### src/rtl/gpio_cond_pkg.sv
// gpio_cond_pkg
//   Shared definitions for the GPIO input conditioner: legal parameter
//   bounds and the per-bit debounce state decode.
//   Optional feature macro: GPIO_COND_GLITCH_EN (glitch flags in the cells).
package gpio_cond_pkg;

    localparam int SYNC_STAGES_MIN = 2;
    localparam int SYNC_STAGES_MAX = 4;
    localparam int DB_W_MAX        = 24;

    // STABLE : synchronized input equals the held level
    // COUNT  : synchronized input differs, counting toward commit
    typedef enum logic {
        STABLE = 1'b0,
        COUNT  = 1'b1
    } db_state_e;

endpackage

### src/rtl/gpio_db_cell.sv
// gpio_db_cell
//   One bit of input conditioning: synchronizer chain, debounce counter with
//   >= terminal compare, registered change strobe and (optionally) a sticky
//   glitch flag.
//   Optional feature macro: GPIO_COND_GLITCH_EN adds glitch_clr_i/glitch_o.
//
//   Ports
//     clk_i        clock (PCLK)
//     rst_i        asynchronous active-high reset
//     pad_i        raw asynchronous pad level
//     bypass_i     1 = synchronize only, no debounce
//     db_limit_i   stable-count limit
//     level_o      debounced level
//     change_o     one-cycle pulse when level_o changes
//     glitch_clr_i clear for glitch_o          (GPIO_COND_GLITCH_EN only)
//     glitch_o     sticky aborted-count flag   (GPIO_COND_GLITCH_EN only)
//
//   state  | meaning
//   STABLE | s equals q, counter idle
//   COUNT  | s differs from q, counter advancing toward commit
module gpio_db_cell
    import gpio_cond_pkg::*;
#(
    parameter int SYNC_STAGES = 2,
    parameter int DB_W        = 16
) (
    input  logic            clk_i,
    input  logic            rst_i,
    input  logic            pad_i,
    input  logic            bypass_i,
    input  logic [DB_W-1:0] db_limit_i,
    output logic            level_o,
    output logic            change_o
`ifdef GPIO_COND_GLITCH_EN
   ,input  logic            glitch_clr_i,
    output logic            glitch_o
`endif
);

    logic [SYNC_STAGES-1:0] sync_q, sync_d;
    logic                   s;
    logic                   q_q, q_d;
    logic [DB_W-1:0]        cnt_q, cnt_d;
    logic                   change_q;
    db_state_e              state;

    assign sync_d = {sync_q[SYNC_STAGES-2:0], pad_i};
    assign s      = sync_q[SYNC_STAGES-1];
    assign state  = (s != q_q) ? COUNT : STABLE;

    always_comb begin
        q_d   = q_q;
        cnt_d = cnt_q;
        if (bypass_i) begin
            // Bypass discards any count in progress.
            q_d   = s;
            cnt_d = '0;
        end else begin
            case (state)
                STABLE: cnt_d = '0;
                COUNT: begin
                    if (cnt_q >= db_limit_i) begin
                        q_d   = s;
                        cnt_d = '0;
                    end else if (cnt_q != '1) begin
                        cnt_d = cnt_q + DB_W'(1);
                    end
                end
                default: cnt_d = '0;
            endcase
        end
    end

    always_ff @(posedge clk_i or posedge rst_i) begin
        if (rst_i) begin
            sync_q   <= '0;
            q_q      <= 1'b0;
            cnt_q    <= '0;
            change_q <= 1'b0;
        end else begin
            sync_q   <= sync_d;
            q_q      <= q_d;
            cnt_q    <= cnt_d;
            change_q <= (q_d != q_q);
        end
    end

    assign level_o  = q_q;
    assign change_o = change_q;

`ifdef GPIO_COND_GLITCH_EN
    logic glitch_q, glitch_d;
    logic abort;

    // Abort: input fell back to the held level while a count was running.
    assign abort    = !bypass_i && (state == STABLE) && (cnt_q != '0);
    // Set has priority over clear.
    assign glitch_d = (glitch_q & ~glitch_clr_i) | abort;

    always_ff @(posedge clk_i or posedge rst_i) begin
        if (rst_i) glitch_q <= 1'b0;
        else       glitch_q <= glitch_d;
    end

    assign glitch_o = glitch_q;
`endif

endmodule

### src/rtl/gpio_in_conditioner.sv
// gpio_in_conditioner
//   Synchronizes and debounces IO_NUM raw pad inputs into the PCLK domain
//   and presents clean levels to CoreGPIO GPIO_IN, plus per-bit change pulses.
//   Optional feature macro: GPIO_COND_GLITCH_EN adds GLITCH / GLITCH_CLR.
//
//   Ports
//     PCLK        clock, rising edge
//     PRESET      asynchronous active-high reset
//     PAD_IN      raw pad inputs
//     DB_LIMIT    debounce stable-count (quasi-static)
//     BYPASS      per-bit debounce bypass
//     GPIO_IN     conditioned levels
//     CHANGE      one-cycle pulse per GPIO_IN transition
//     GLITCH      sticky glitch flags          (GPIO_COND_GLITCH_EN only)
//     GLITCH_CLR  per-bit glitch clear         (GPIO_COND_GLITCH_EN only)
module gpio_in_conditioner
    import gpio_cond_pkg::*;
#(
    parameter int IO_NUM      = 32,
    parameter int SYNC_STAGES = 2,
    parameter int DB_W        = 16
) (
    input  logic              PCLK,
    input  logic              PRESET,
    input  logic [IO_NUM-1:0] PAD_IN,
    input  logic [DB_W-1:0]   DB_LIMIT,
    input  logic [IO_NUM-1:0] BYPASS,
    output logic [IO_NUM-1:0] GPIO_IN,
    output logic [IO_NUM-1:0] CHANGE
`ifdef GPIO_COND_GLITCH_EN
   ,output logic [IO_NUM-1:0] GLITCH,
    input  logic [IO_NUM-1:0] GLITCH_CLR
`endif
);

    for (genvar i = 0; i < IO_NUM; i++) begin : g_bit
        gpio_db_cell #(
            .SYNC_STAGES (SYNC_STAGES),
            .DB_W        (DB_W)
        ) u_cell (
            .clk_i        (PCLK),
            .rst_i        (PRESET),
            .pad_i        (PAD_IN[i]),
            .bypass_i     (BYPASS[i]),
            .db_limit_i   (DB_LIMIT),
            .level_o      (GPIO_IN[i]),
            .change_o     (CHANGE[i])
`ifdef GPIO_COND_GLITCH_EN
           ,.glitch_clr_i (GLITCH_CLR[i]),
            .glitch_o     (GLITCH[i])
`endif
        );
    end

endmodule

### config.mk
export PLATFORM = ihp-sg13g2
export DESIGN_NAME = gpio_in_conditioner
export DESIGN_NICKNAME = d
export VERILOG_FILES = /design/src/rtl/gpio_cond_pkg.sv /design/src/rtl/gpio_db_cell.sv /design/src/rtl/gpio_in_conditioner.sv
export SDC_FILE = /design/constraint.sdc
export NUM_CORES = 2
export LEC_CHECK = 0
export BUFFER_PORTS_ARGS = -buffer_cell sg13g2_buf_4
export CAP_MARGIN = 40
export CORE_MARGIN = 20
export CORE_UTILIZATION = 28
export DETAILED_ROUTE_END_ITERATION = 8
export PLACE_DENSITY_LB_ADDON = 0.12
export RECOVER_POWER = 50
export SETUP_SLACK_MARGIN = 0.2
export SYNTH_ARGS = -nofsm -noshare
export SYNTH_HDL_FRONTEND = slang
export SYNTH_SLANG_ARGS = --single-unit
### constraint.sdc
create_clock -name PCLK -period 14.2 [get_ports PCLK]
set_clock_uncertainty 0.2 [all_clocks]
set_input_delay 0.71 -clock PCLK [delete_from_list [all_inputs] [get_ports PCLK]]
set_output_delay 0.71 -clock PCLK [all_outputs]
set_load 0.03 [all_outputs]
# Yosys cells after proc, flatten, opt, wreduce, memory -nomap -nowiden
# Cells that the tools add are included.
# op_classes
mux,256
order_cmp,32
n_addsub,32
n_bitwise,32
n_eq_ne,128
# ops
op,count
16-bit two-way mux,96
16-bit case mux with 2 select lines,32
16-bit by 1-bit adder with 16-bit output (second input constant),32
16-bit greater-or-equal comparator,32
16-bit != test (second input constant),32
1-bit two-way mux,128
4-bit != test (second input constant),32
1-bit != test,64
1-bit NOT,32
# word_totals
word_cells,608
output_inout_bits,64
regBits,640
inputBits,82

# Logic depth before layout (Yosys ltp)
# depth
depth_word,5
mapped_depth,12
ltp_nobuf,7

# Cells and area by module
# From an unflattened synthesis, not the netlist that was laid out.
# hier_totals
cells_unflattened,4859
hier_area_um2,73842.5
# by_module_without_submodules
mod,seq_area_each_um2,area_per_inst_um2,cells_each,instances
gpio_db_cell at g_bit[0].u_cell ...,979.8,2318.7,153,30
gpio_db_cell at g_bit[9].u_cell,979.8,2177.2,137,1
gpio_db_cell at g_bit[22].u_cell,979.8,2104.6,132,1

# Worst setup path after synthesis
# OpenSTA, ideal clock, no wires.
# synth_timing
path_kind,input port to flip-flop
from,input DB_LIMIT[10]
to,register g_bit[23].u_cell.q_q
required_ns,13.878
arrival_ns,1.797
cell_stages,10
n_path_buf,3
setup_slack_ns,12.082
setup_time_ns,0.122
path_cell_list,buf_8 -> buf_8 -> xor2_1 -> nor4_1 -> nand4_1 -> nor2_1 -> a221oi_1 -> o21ai_1 -> buf_4 -> mux2_1
# synth_between
elab_chain_cells,4
# synth_lines
item,line,source
start: declaration,gpio_in_conditioner.sv:26,"input logic [DB_W-1:0] DB_LIMIT,"
16-bit greater-or-equal comparator,gpio_db_cell.sv:62,if (cnt_q >= db_limit_i) begin
1-bit two-way mux,gpio_db_cell.sv:62,
1-bit two-way mux,gpio_db_cell.sv:59,case (state)
1-bit two-way mux,gpio_db_cell.sv:54,if (bypass_i) begin
end signal: assignment,gpio_db_cell.sv:82,q_q <= q_d;
end: declaration,gpio_db_cell.sv:42,"logic q_q, q_d;"
# No other way between the ends.
# A chain may end at the register's enable or synchronous reset.

# Worst setup path after layout
# layout_timing
from,input DB_LIMIT[15]
to,register g_bit[1].u_cell.cnt_q[2]
# layout_between
elab_chain_cells,4
elab_cells_between_ends,5
classes_between,1 x order compare; 1 x eq/ne; 3 x mux
# layout_lines
item,line,source
16-bit greater-or-equal comparator,gpio_db_cell.sv:62,
16-bit two-way mux,gpio_db_cell.sv:62,
16-bit case mux with 2 select lines,gpio_db_cell.sv:59,
16-bit two-way mux,gpio_db_cell.sv:54,
via g_bit[1].u_cell.cnt_d[2],gpio_db_cell.sv:43,"logic [DB_W-1:0] cnt_q, cnt_d;"
end signal: assignment,gpio_db_cell.sv:83,cnt_q <= cnt_d;
end: declaration,gpio_db_cell.sv:43,
# The timed path passes the listed nets, and every way through them passes these cells.

==> impl_metrics.tcl <==
set metrics [dict create \
    intPower_w 0.00358 \
    critical_path.max_fanout 8 \
    routabilityCongestion 0.475 \
    drive_above_1_share 0.0371 \
    maxCapViolCount 0 \
    synthMostInstantiatedCell "dfrbpq_1" \
    leakage_nw 11600 \
    antennaDiodeCount 0 \
    nets 4718 \
    syn_inst 4757 \
    rsz0062_at_grt "no" \
    core_area_um2 256000 \
    num_vias 29300 \
    wl_um 157000 \
    cts_tree "done" \
    finalHoldViolations 3 \
    swShare 0.179 \
    arrival_ns 3.29 \
    overflow 0 \
    combPwrFrac 0.064 \
    area_growth_pct 2.39 \
    synth_xor_area_frac 0.116 \
    htree_levels 4 \
    ys_warn_count 1 \
    p_switching_w 0.000783 \
    synth_largest_area_cell "dfrbpq_1" \
    endpoint_kind "flip-flop" \
    failed_checks "hold timing, fanout limit" \
    grt_pass1_vias 30600 \
    ios 146 \
    vdd_drop_max_mv 1.10 \
    drt_iter0_markers 1154 \
    status "complete, but fails checks" \
    muxShareOfSynthArea 0.00751 \
    power_w 0.00437 \
    drv_fanout 1 \
    place_area_um2 69400 \
    cts_resized 0 \
    clkPwrFrac 0.361 \
    max-slew-margin-rel 0.782 \
    synth_comb_area_leader "simple AND/OR/NAND/NOR gates" \
    cts.sink_count 640 \
    insertion_delay_ns 0.41 \
    synth-simple-area-share 0.239 \
    critPathLaunchType "input pin" \
    highest_layer "Metal5" \
    numCtsBuffers 97 \
    clk_path_buf_depth 3 \
    dieArea_um2 301000 \
    synth_area_leaders "dfrbpq_1 43%, xnor2_1 7.6%, nor2_1 5.3%, xor2_1 4.0%, buf_1 3.9%" \
    fin_area_um2 74200 \
    grt_antenna_before_repair 0 \
    start_util 0.284 \
    synth.top_cell.area_share 0.433 \
    hold_path_class "flip-flop to flip-flop" \
    finalCriticalPeriod_ns 3.24 \
    wl_metal4_um 1480 \
    port_buffers 145 \
    synthFlopType "dfrbpq_1" \
    setup_viol 0 \
    synth_common_cells "640 x dfrbpq_1, 531 x nor2_1, 386 x buf_1" \
    setup_tns_ns 0 \
    hpwl_um 119000 \
    fmax_ghz 0.309 \
    wl_metal3_um 76300 \
    wl_metal2_um 79200 \
    taps 0 \
    wire_per_inst_um 33.9 \
    drv_slew 0 \
    grt_first_pass_wirelength_um 233000 \
    die_width_um 549 \
    dieHeight_um 549 \
    grt_max_degree 17 \
    ys_seq_elements 640 \
    syn-cell-area_um2 72500 \
    route.detailed.drc 0 \
    fin_crit_sh 0.228 \
    yosysSeqAreaShare 0.433 \
    ys_types 36 \
    synth-compound-area-share 0.0832 \
    hold_ws_ns -0.00388 \
    vias_per_cell 6.31 \
    clk_pin_slew_worst_paths_ns 0.03 \
    grtUsageTotal 0.0666 \
    syn-mean-instance-area_um2 15.2 \
    path_class "input pin to flip-flop" \
    pwr_density_cell_nw_per_um2 58.9 \
    dr.pass1.iters 4 \
    rows 133 \
    tightest_slew_ns 0.547 \
    critPathRequiredTime_ns 14.25 \
    ant_nets 0 \
    syn_nets 4839 \
    power_frac_seq 0.575 \
    cts-root-buf "buf_16" \
]
[cells by family (layout without fill, tap and decap cells)]
group | count (synthesis) | count (layout)
and+or+nand+nor | 1973 | 1973
buffers and inverters | 965 | 842
DFF | 640 | 640
muxes | 30 | 30
xor gates and xnor gates | 580 | 580
AOI/OAI and AO/OA | 569 | 569
[layer usage]
metal	GRT usage	up-vias
Metal2	0.149	13500
Metal4	0.000191	2
Metal1	-	15500
Metal5	0	-
Metal3	0.119	229
[area by class of cell]
type	count	area (um2)
Multi-Input combinational cell	3152	32400
Inverter	223	1220
Clock buffer	97	4400
Timing Repair Buffer	522	4870
Fill cell	17100	181000
Sequential cell	640	31400
[final timing paths]
| check | slack (ns) | endpoint | from | cells past startpoint |
|---|---|---|---|---|
| setup / recovery | 10.96 | g_bit[1].u_cell.cnt_q[2] | DB_LIMIT[15] | 13 |
| hold reg to reg | -0.004 | g_bit[16].u_cell.sync_q[1] | g_bit[16].u_cell.sync_q[0] | 0 |
| min in group asynchronous | 0.82 | g_bit[25].u_cell.cnt_q[7] | PRESET | 3 |
| max in group asynchronous | 11.10 | g_bit[14].u_cell.change_o | PRESET | 10 |
| setup reg to reg | 12.04 | g_bit[8].u_cell.cnt_q[3] | g_bit[8].u_cell.cnt_q[11] | 9 |
| hold / removal | -0.004 | g_bit[16].u_cell.sync_q[1] | g_bit[16].u_cell.sync_q[0] | 0 |
[power groups by stage]
stage                     clock [W]  sequential [W]  combinational [W]
final                       0.00158         0.00251           0.000281
after global routing        0.00169         0.00252           0.000319
after CTS                   0.00161         0.00251           0.000301
after detailed placement          0         0.00253           0.000295
after global placement            0         0.00253           0.000296
after floorplan                   0         0.00260           0.000228
[what timing repair did]
item,4_1_cts,5_1_grt
hold buffers,28,30
setup buffers,0,0
hold endpoints to repair,28,32
[sequential cells by signal (all words and copies together), names as in the netlist]
signal                 cells
g_bit.u_cell.level_o      32
g_bit.u_cell.sync_q       64
g_bit.u_cell.cnt_q       512
g_bit.u_cell.change_o     32
[cells in the final DEF (no fill, tap or decap), types with 60 or more instances in the layout]
cell and instances:
buf_16 97, xnor2_1 380, nor2b_1 153, inv_1 217
nor2_1 531, and2_1 135, nand3_1 158, nor3_1 123
buf_1 387, nand2_1 297, xor2_1 200, a22oi_1 104
nand4_1 103, a221oi_1 100, and4_1 60, o21ai_1 205
dfrbpq_1 640, a21oi_1 122, nand2b_1 275
[critical path, stage by stage]
cell           delay, ns
dlygate4sd2_1       0.19
buf_1               0.22
buf_1               0.25
buf_1               0.33
buf_1               0.34
buf_1               0.24
xnor2_1             0.13
nand4_1             0.16
o21ai_1             0.20
a21oi_1             0.12
o21ai_1             0.10
buf_1               0.22
nor2_1              0.07
[stage by stage]
step / hold WS, ns / setup slack, ns / util / std cells
global placement: -0.0160 / 10.54 / 0.271 / 4479
detailed placement: -0.0158 / 10.49 / 0.271 / 4479
floorplan: -0.0164 / 2.35 / - / 4757
global route: 0.00423 / 10.91 / 0.290 / 4634
finish: -0.00388 / 10.96 / 0.290 / 4634
CTS: 0.000114 / 10.99 / 0.290 / 4604
No activity file was read; power rests on OpenSTA's default activity.
